## src/rtl/alu_sequencer.sv

```systemverilog
// alu_sequencer: fetches 4-byte instructions, feeds the 8-bit ALU,
// waits out its latency and writes the result back to RAM.
module alu_sequencer #(
    parameter int unsigned    AW       = 8,
    parameter int unsigned    ALU_LAT  = 2,
    parameter logic [AW-1:0]  START_PC = '0,
    parameter logic [7:0]     HALT_OP  = 8'hFF
) (
    input  logic          clk,
    input  logic          rst_n,
    input  logic          start,
    output logic [AW-1:0] memAddr,
    output logic          memRd,
    input  logic [7:0]    memRdData,
    output logic          memWr,
    output logic [7:0]    memWrData,
    output logic [7:0]    aluA,
    output logic [7:0]    aluB,
    output logic [7:0]    aluInst,
    input  logic [7:0]    aluResult,
    input  logic          carryFlag,
    input  logic          compFlag,
    output logic [1:0]    flags,
    output logic [AW-1:0] pc,
    output logic          busy,
    output logic          done
);

    localparam int unsigned CW = (ALU_LAT > 1) ? $clog2(ALU_LAT) : 1;
    localparam logic [CW-1:0] LAST = CW'(ALU_LAT - 1);

    // The dst byte is captured in RA while the srcA read is issued, since
    // dst is not needed until WB; this keeps an instruction at 12+ALU_LAT.
    typedef enum logic [3:0] {
        S_IDLE, S_F0, S_C0, S_F1, S_C1, S_F2, S_C2, S_F3,
        S_RA, S_CA, S_RB, S_CB, S_EX, S_WB, S_HALT
    } state_e;

    state_e        state_q, state_d;
    logic [AW-1:0] pc_q, pc_d;
    logic [7:0]    op_q, op_d;
    logic [AW-1:0] srca_q, srca_d;
    logic [AW-1:0] srcb_q, srcb_d;
    logic [AW-1:0] dst_q, dst_d;
    logic [7:0]    a_q, a_d;
    logic [7:0]    b_q, b_d;
    logic [7:0]    inst_q, inst_d;
    logic [7:0]    wdata_q, wdata_d;
    logic [1:0]    flags_q, flags_d;
    logic [CW-1:0] cnt_q, cnt_d;

    // State and datapath registers; reset abandons any instruction in flight.
    always_ff @(posedge clk or negedge rst_n) begin
        if (!rst_n) begin
            state_q <= S_IDLE;
            pc_q    <= START_PC;
            op_q    <= '0;
            srca_q  <= '0;
            srcb_q  <= '0;
            dst_q   <= '0;
            a_q     <= '0;
            b_q     <= '0;
            inst_q  <= '0;
            wdata_q <= '0;
            flags_q <= '0;
            cnt_q   <= '0;
        end else begin
            state_q <= state_d;
            pc_q    <= pc_d;
            op_q    <= op_d;
            srca_q  <= srca_d;
            srcb_q  <= srcb_d;
            dst_q   <= dst_d;
            a_q     <= a_d;
            b_q     <= b_d;
            inst_q  <= inst_d;
            wdata_q <= wdata_d;
            flags_q <= flags_d;
            cnt_q   <= cnt_d;
        end
    end

    // Next-state logic and memory strobes for each sequencer step.
    always_comb begin
        state_d = state_q;
        pc_d    = pc_q;
        op_d    = op_q;
        srca_d  = srca_q;
        srcb_d  = srcb_q;
        dst_d   = dst_q;
        a_d     = a_q;
        b_d     = b_q;
        inst_d  = inst_q;
        wdata_d = wdata_q;
        flags_d = flags_q;
        cnt_d   = cnt_q;
        memAddr = '0;
        memRd   = 1'b0;
        memWr   = 1'b0;
        case (state_q)
            S_IDLE, S_HALT: begin
                if (start) begin
                    pc_d    = START_PC;
                    state_d = S_F0;
                end
            end
            S_F0: begin
                memAddr = pc_q;
                memRd   = 1'b1;
                state_d = S_C0;
            end
            S_C0: begin
                op_d    = memRdData;
                state_d = (memRdData == HALT_OP) ? S_HALT : S_F1;
            end
            S_F1: begin
                memAddr = pc_q + AW'(1);
                memRd   = 1'b1;
                state_d = S_C1;
            end
            S_C1: begin
                srca_d  = AW'(memRdData);
                state_d = S_F2;
            end
            S_F2: begin
                memAddr = pc_q + AW'(2);
                memRd   = 1'b1;
                state_d = S_C2;
            end
            S_C2: begin
                srcb_d  = AW'(memRdData);
                state_d = S_F3;
            end
            S_F3: begin
                memAddr = pc_q + AW'(3);
                memRd   = 1'b1;
                state_d = S_RA;
            end
            S_RA: begin
                dst_d   = AW'(memRdData);
                memAddr = srca_q;
                memRd   = 1'b1;
                state_d = S_CA;
            end
            S_CA: begin
                a_d     = memRdData;
                state_d = S_RB;
            end
            S_RB: begin
                memAddr = srcb_q;
                memRd   = 1'b1;
                state_d = S_CB;
            end
            S_CB: begin
                b_d     = memRdData;
                inst_d  = op_q;
                cnt_d   = '0;
                state_d = S_EX;
            end
            S_EX: begin
                if (cnt_q == LAST) begin
                    wdata_d = aluResult;
                    flags_d = {compFlag, carryFlag};
                    state_d = S_WB;
                end else begin
                    cnt_d = cnt_q + CW'(1);
                end
            end
            S_WB: begin
                memAddr = dst_q;
                memWr   = 1'b1;
                pc_d    = pc_q + AW'(4);
                state_d = S_F0;
            end
            default: state_d = S_IDLE;
        endcase
    end

    assign memWrData = wdata_q;
    assign aluA      = a_q;
    assign aluB      = b_q;
    assign aluInst   = inst_q;
    assign flags     = flags_q;
    assign pc        = pc_q;
    assign busy      = (state_q != S_IDLE) && (state_q != S_HALT);
    assign done      = (state_q == S_HALT);

endmodule

```

## config.mk

```make
export PLATFORM = asap7
export DESIGN_NAME = alu_sequencer
export DESIGN_NICKNAME = d
export VERILOG_FILES = /design/src/rtl/alu_sequencer.sv
export SDC_FILE = /design/constraint.sdc
export NUM_CORES = 1
export LEC_CHECK = 0
export ABC_AREA = 1
export BUFFER_PORTS_ARGS = -buffer_cell BUFx4_ASAP7_75t_R
export CAP_MARGIN = 20
export CORE_ASPECT_RATIO = 0.6
export CORE_MARGIN = 1
export CORE_UTILIZATION = 40
export CORNER = BC
export CTS_CLUSTER_DIAMETER = 40
export DETAILED_ROUTE_END_ITERATION = 8
export MAX_ROUTING_LAYER = M5
export PLACE_DENSITY_LB_ADDON = 0.05
export SLEW_MARGIN = 0
export SYNTH_ARGS = -nofsm -noshare
export SYNTH_HDL_FRONTEND = slang
export SYNTH_SLANG_ARGS = --single-unit
export TNS_END_PERCENT = 20
```

## constraint.sdc

```tcl
# times in ps, capacitances in fF
create_clock -name clk -period 270 [get_ports clk]
set_input_delay 54 -clock clk [delete_from_list [all_inputs] [get_ports clk]]
set_output_delay 54 -clock clk [all_outputs]
set_load 2 [all_outputs]
```

==> summary.md, run 1 <==
| Metric | Value |
|---|---|
| Outcome | finished, violations left |
| Failing checks | setup timing |
| Number of standard cells in the layout, taps in and fillers out | 643 |
| Post-layout util | 51.5% |
| Number of DRC markers after the initial detailed-route iteration | 72 |
| Arrival time of the worst setup path | 219 ps |
| Area added between synthesis and finish | 26.0% |
| Number of nets with antenna violations after routing | 0 |
| # DRC | 0 |
| Post-route clock skew | 3.24 ps |
| Boundary pin count | 75 |
| Final critical path time including I/O delays and setup | 273 ps |
| Die Y | 11.3 um |
| Wire length of the first global-routing pass | 1.94 mm |
| Final setup fails | 6 |
| Width of the die | 17.6 um |
| Synth Cell Area | 58.1 um^2 |
| Hold-fix buffers at CTS | 0 |
| Routability congestion estimate | 0.597 |
| CTS root buffer | BUFx4_ASAP7_75t_R |
| Most numerous cell types in the synthesized netlist | 77 x DFFASRHQNx1_ASAP7_75t_R, 77 x NOR2x1_ASAP7_75t_R, 54 x AO21x1_ASAP7_75t_R, 45 x INVx1_ASAP7_75t_R, 40 x NAND2x1_ASAP7_75t_R |
| Top cells by area, synth | DFFASRHQNx1_ASAP7_75t_R 50%, NOR2x1_ASAP7_75t_R 12%, AO21x1_ASAP7_75t_R 8.1%, NAND2x1_ASAP7_75t_R 6.0%, OA21x2_ASAP7_75t_R 3.5% |
| Fill count | 808 |
| Number of instances in the synthesized netlist | 404 |
| YS warnings | 1 |
| Syn_area_per_cell | 0.144 um^2 |
| Clk Latency, worst-skew pair | 48 ps |
| Total count of max-transition violations in the final report | 0 |
| Clk sinks | 77 |
| Largest stage delay on the critical path | 59 ps |
| Total Power Consumption | 0.00241 W |
| Sum of overflow across all layers after global routing | 0 |
| Share of the synthesized area in the top cell type | 50.2% |
| Die area | 199 um^2 |
| Biggest fanout along the worst timing path | 5 |
| Leakage power | 36.2 nW |
| Number of storage elements in the synthesis netlist | 77 |
| Number of global-route vias before repair | 3696 |
| Pin count of the biggest net entering global routing | 78 |
| Final worst path period share | 101% |
| Total Wirelength | 1.23 mm |
| Most area-hungry cell type in the Yosys netlist | DFFASRHQNx1_ASAP7_75t_R |
| Minimum setup slack among reg-to-reg paths | 60 ps |
| Slowest stage cell on the critical path | DFFASRHQNx1_ASAP7_75t_R |
| Actual transition at the worst max-transition pin | 194 ps |
| Worst-path cell chain | BUFx3 -> NOR2x2 -> NAND2x2 -> BUFx6f -> NOR2x1 -> OR4x1 -> BUFx4f |
| Clock slew at the register clock pins of the worst setup and hold paths | 21 ps |
| Number of cells on the worst reg-to-reg path | 8 |
| Max-cap violations | 0 |
| Synth cell types | 28 |
| Port Buffers | 72 |
| Router iterations before antenna repair | 4 |
| Total number of nets in the final design | 591 |
| Most common flop cell mapped by yosys | DFFASRHQNx1_ASAP7_75t_R |
| CTS buffer count | 9 |
| Cell count after placement | 612 |
| Setup slack after layout | -2.55 ps |
| Buffer depth of the longest clock path | 2 |
| Share of async-settable or async-resettable flops after synthesis | 100% |
| Worst supply voltage drop on vdd | 7.79 mV |
| Part of the Yosys area used for sequential elements | 50.2% |
| Worst Path Class, Setup | flop to primary output |
| Post-DP HPWL | 853 um |
| Placement row count | 34 |
| Area of all placed cells without fillers | 73.2 um^2 |
| Count of vias placed by the detailed router | 4052 |
| Core area | 142 um^2 |
| R2R Path Start | state_q[3]$_DFFE_PN0P_ |
| Worst-case headroom to the max-slew limit | 39.5% |
| Vias per cell | 6.30 |
| Max Clock Freq | 3.67 GHz |
| Combined global-route utilization of all metal layers | 10.2% |
| Average wire per standard cell | 1.92 um |
| H-tree depth | 3 |
| CTS tree | built |
| Crit Reg-Reg Endpoint | flags[1]$_DFFE_PN0P_ |
| Share of final-layout standard cells stronger than drive strength 1 | 27.7% |
| Final total negative setup slack | -8.29 ps |
| RSZ-0062 raised after global routing | yes |
| Type of the worst min-delay path | primary input to async pin |
| Instance area after placement | 69.8 um^2 |
| Initial Util | 40.8% |
| Hold Violations, Final | 0 |
| Kind of end point of the critical path | primary output |
| Pwr per Cell Area | 33000 mW/mm^2 |
| Required arrival time at the worst endpoint | 216 ps |
| Startpoint class of the critical path | flop |
| Number of diodes added for antenna fixing | 0 |
report_power, final:
group	switching, W	leakage (nW)	internal [W]
Clock	0.000173	1.26	0.000112
Sequential	0.000159	8.73	0.000718
Combinational	0.000612	26.2	0.000640
critical path, delay by kind of cell, from the launching register on:
family | cells | cell delay [ps]
and+or+nand+nor | 4 | 56
buffers and inverters | 3 | 52
DFF | 1 | 59
timing repair:
item	in CTS	in global routing
gates cloned	2	0
endpoints found under the setup margin	9	10
pin swaps	10	1
setup buffers	13	0
resized for setup	7	0
sequential cells by signal (all words and copies together) (netlist names):
| signal | flops |
|---|---|
| cnt_q | 1 |
| flags | 2 |
| pc | 6 |
| srcb_q | 8 |
| srca_q | 8 |
| aluInst | 8 |
| memWrData | 8 |
| dst_q | 8 |
| aluA | 8 |
| aluB | 8 |
| state_q | 4 |
| op_q | 8 |
how the worst max path moves through the flow:
| stage | slack (ps) | depth (start not counted) | startpoint | endpoint |
|---|---|---|---|---|
| floorplan | 49 | 6 | state_q[2]$_DFFE_PN0P_ | memAddr[0] |
| global placement | 25 | 5 | state_q[1]$_DFFE_PN0P_ | memAddr[3] |
| global route | -10 | 7 | state_q[3]$_DFFE_PN0P_ | memAddr[4] |
| detailed placement | 23 | 5 | state_q[1]$_DFFE_PN0P_ | memAddr[4] |
| finish | -3 | 7 | state_q[3]$_DFFE_PN0P_ | memAddr[4] |
| CTS | -4 | 7 | state_q[3]$_DFFE_PN0P_ | memAddr[4] |
cells in the final DEF, fill, tap and decap left out, types with 4 or more instances in the layout:
master,count
AO21x1_ASAP7_75t_R,54
NAND2x2_ASAP7_75t_R,7
INVx4_ASAP7_75t_R,4
BUFx4f_ASAP7_75t_R,6
INVx1_ASAP7_75t_R,45
TIEHIx1_ASAP7_75t_R,77
INVx2_ASAP7_75t_R,4
NAND2x1_ASAP7_75t_R,42
NAND3x1_ASAP7_75t_R,4
NOR2x1_ASAP7_75t_R,76
AOI21x1_ASAP7_75t_R,4
AND3x1_ASAP7_75t_R,13
OAI21x1_ASAP7_75t_R,13
OR4x1_ASAP7_75t_R,6
BUFx4_ASAP7_75t_R,75
OA21x2_ASAP7_75t_R,20
BUFx3_ASAP7_75t_R,19
NOR2x2_ASAP7_75t_R,7
DFFASRHQNx1_ASAP7_75t_R,77
stage by stage:
step           hold WS (ps)  worst slack [ps]
2_1_floorplan          37.1              48.6
3_3_place_gp           40.9              24.5
3_5_place_dp           41.1              22.9
4_1_cts                19.7             -3.77
5_1_grt                16.9             -9.98
6_report               16.4             -2.55
area by class of cell:
cell class | count | area [um^2] | area share (%)
Tie cell | 79 | 3.46 | 4.72
Inverter | 52 | 2.43 | 3.32
Multi-Input combinational cell | 257 | 24.8 | 33.9
Timing Repair Buffer | 94 | 9.54 | 13.0
Clock buffer | 10 | 1.09 | 1.49
Clock inverter | 6 | 0.758 | 1.04
Sequential cell | 77 | 29.2 | 39.8
Tap cell | 68 | 1.98 | 2.71
cells by family (layout without fill, tap and decap cells):
kind of cell | Yosys count | after routing | synth area share [%]
AND/OR/NAND/NOR | 161 | 163 | 26.5
AO/OA/AOI/OAI | 94 | 94 | 15.8
flip-flops | 77 | 77 | 50.2
buffers and inverters | 70 | 162 | 7.35
other | 2 | 79 | 0.151
metal layers:
metal / track usage, % / vias up / wire [um]
M3: 13.3 / 217 / 522
M4: 2.65 / 58 / 106
M1: - / 1528 / -
M6: - / 0 / 0
M2: 20.7 / 2249 / 559
M5: 2.07 / 0 / 46
M7: - / - / 0
(Power assumes the default switching activity.)
==> run 2, diff against run 1 <==
Settings changed: CORE_UTILIZATION 40 to 25, SETUP_SLACK_MARGIN from default to 5.0.
==> run 2 against run 1 <==
Net effect: the flow now finishes without violations; count of clock-buffer cells in the layout grew 4; flip-flop and latch count unchanged; combinational power up 5%; die area increased by 50%; critical path depth is 1 lower; core utilization is 18 points lower; setup slack better by 2.6 ps; clock skew is 0.26 ps higher; non-clock buffer count grew 11; cell count up 4.5%; critical path type unchanged; critical endpoint is now memAddr[6]; highest routed layer unchanged.
==> summary.md, run 2 (synthesized netlist as in run 1, its figures left out) <==
| Metric | Value |
|---|---|
| Leakage power | 38.0 nW |
| Outcome | finished clean |
| Average wire per standard cell | 2.08 um |
| # DRC | 0 |
| Routability congestion estimate | 0.569 |
| Wire length of the first global-routing pass | 2.17 mm |
| Net load switching power | 0.000948 W |
| M3 wire length | 604 um |
| Area added between synthesis and finish | 29.6% |
| Number of DRC markers after the initial detailed-route iteration | 107 |
| Total Power Consumption | 0.00252 W |
| Internal power consumption | 0.00157 W |
| Actual transition at the worst max-transition pin | 185 ps |
| Max-cap violations | 0 |
| Boundary pin count | 75 |
| Count of vias placed by the detailed router | 4111 |
| Total number of nets in the final design | 602 |
| Initial Util | 25.5% |
| Fill count | 1139 |
| CTS buffer count | 9 |
| Number of diodes added for antenna fixing | 0 |
| Width of the die | 21.7 um |
| Worst-case headroom to the max-slew limit | 42.1% |
| Proportion of power drawn by the clock network | 13.0% |
| Register area | 29.2 um^2 |
| Total Wirelength | 1.40 mm |
| Startpoint class of the critical path | flop |
| RSZ-0062 raised after global routing | yes |
| Max Clock Freq | 3.70 GHz |
| Placement row count | 43 |
| Worst Path Class, Setup | flop to primary output |
| M2 wire length | 661 um |
| Routed wire length on M4 | 86 um |
| Final setup fails | 0 |
| Final worst path period share | 100% |
| H-tree depth | 3 |
| Worst-path cell chain | BUFx3 -> AND2x4 -> NAND2x2 -> NOR2x1 -> OR4x1 -> BUFx4f |
| Vias per cell | 6.12 |
| Die area | 299 um^2 |
| Number of global-route vias before repair | 3885 |
| Net switching fraction of the power | 37.7% |
| CTS tree | built |
| Required arrival time at the worst endpoint | 216 ps |
| Largest stage delay on the critical path | 54 ps |
| Slowest stage cell on the critical path | DFFASRHQNx1_ASAP7_75t_R |
| Clock slew at the register clock pins of the worst setup and hold paths | 19 ps |
| Pwr per Cell Area | 33400 mW/mm^2 |
| Buffer depth of the longest clock path | 2 |
| Sum of overflow across all layers after global routing | 0 |
| Commonest cells after routing, fill and taps aside | 77 x DFFASRHQNx1_ASAP7_75t_R, 77 x TIEHIx1_ASAP7_75t_R, 76 x NOR2x1_ASAP7_75t_R |
| Combined global-route utilization of all metal layers | 7.66% |
| Clk Latency, worst-skew pair | 49 ps |
| Die Y | 13.8 um |
| Combinational fraction of design power | 52.2% |
| Kind of end point of the critical path | primary output |
| Core area | 228 um^2 |
| Type of the worst min-delay path | primary input to async pin |
| Clk sinks | 77 |
| Total count of max-transition violations in the final report | 0 |
| CTS root buffer | BUFx4_ASAP7_75t_R |
| Post-layout util | 33.0% |
| Post-DP HPWL | 983 um |
| Biggest fanout along the worst timing path | 8 |
| Worst supply voltage drop on vdd | 6.80 mV |
| Router iterations before antenna repair | 3 |
| Pin count of the biggest net entering global routing | 69 |
| Port Buffers | 72 |
| Share of final-layout standard cells stronger than drive strength 1 | 29.9% |
| Seq pwr share | 34.8% |
| Final critical path time including I/O delays and setup | 270 ps |
| Post-route clock skew | 3.51 ps |
| Number of nets with antenna violations after routing | 0 |
| Arrival time of the worst setup path | 216 ps |
| Hold Violations, Final | 0 |
| Footprint of the multi-input gates | 25.0 um^2 |
==> run 2: cell types whose count changed in the layout (fill, tap and decap cells not counted), sizes merged <==
cell,delta
INV,-3
BUF,+15
CKINVDC,-1
==> run 2: worst max-delay path, delay by kind of cell, from the launching register on <==
kind / cells / cell delay (ps)
buffers and inverters: 2 / 35
and+or+nand+nor: 4 / 73
DFF: 1 / 54
==> run 2: path summary, 6_finish.rpt <==
kind                                              from                       end  slack [ps]  cells past startpoint
worst max-delay path            state_q[1]$_DFFE_PN0P_                memAddr[6]        0.05                      6
worst min-delay path                             rst_n         pc[3]$_DFFE_PN0P_          16                      1
worst max register to register  state_q[1]$_DFFE_PN0P_  memWrData[1]$_DFFE_PN0P_          55                      8
worst min register to register       pc[3]$_DFFE_PN0P_         pc[3]$_DFFE_PN0P_          42                      1
max in group asynchronous                        rst_n     srcb_q[6]$_DFFE_PN0P_         180                      2
min in group clk                          aluResult[6]  memWrData[6]$_DFFE_PN0P_          22                      2
==> run 2: routing by layer <==
layer	part of all wire [%]	up-vias	global-route usage (%)
M2	47	2317	15.0
M4	6.1	57	2.43
M1	-	1550	-
M6	0	0	-
M5	3.4	0	1.65
M7	0	-	-
M3	43	187	9.97
==> run 2: metrics by stage <==
step / setup WS (ps) / cells / TNS [ps] / hold WS [ps] / cell area (um^2)
2_1_floorplan: 48.6 / 481 / 0 / 37.1 / 61.5
3_3_place_gp: 24.7 / 632 / 0 / 41.4 / 70.5
3_5_place_dp: 22.6 / 632 / 0 / 42.1 / 70.5
4_1_cts: -1.78 / 667 / -3.24 / 19.2 / 74.5
5_1_grt: -9.12 / 672 / -39.6 / 17.9 / 75.3
6_report: 0.0464 / 672 / 0 / 16.2 / 75.3
==> run 2: layout make-up <==
class	count	share of cell area (%)
well taps	86	3.33
tie cells	79	4.59
repair buffers	105	14.1
clock buffers	14	2.46
flip-flops and latches	77	38.8
clock inverters	2	0.194
inverters	52	3.31
multi-input cells	257	33.2
==> run 2: power groups by stage <==
stage	logic, W	clock network [W]	registers [W]
2_1_floorplan	0.000883	0	0.000872
5_1_grt	0.00138	0.000348	0.000890
4_1_cts	0.00129	0.000338	0.000879
3_5_place_dp	0.00120	0	0.000901
6_report	0.00131	0.000328	0.000877
3_3_place_gp	0.00120	0	0.000903
==> run 2: repair_timing <==
item | CTS | global route
hold buffers | 0 | 0
setup endpoints to repair | 10 | 11
gates resized for setup | 13 | 11
setup buffers | 17 | 5
pin swaps | 11 | 10
gates cloned | 2 | 0
hold endpoints to repair | 0 | 0
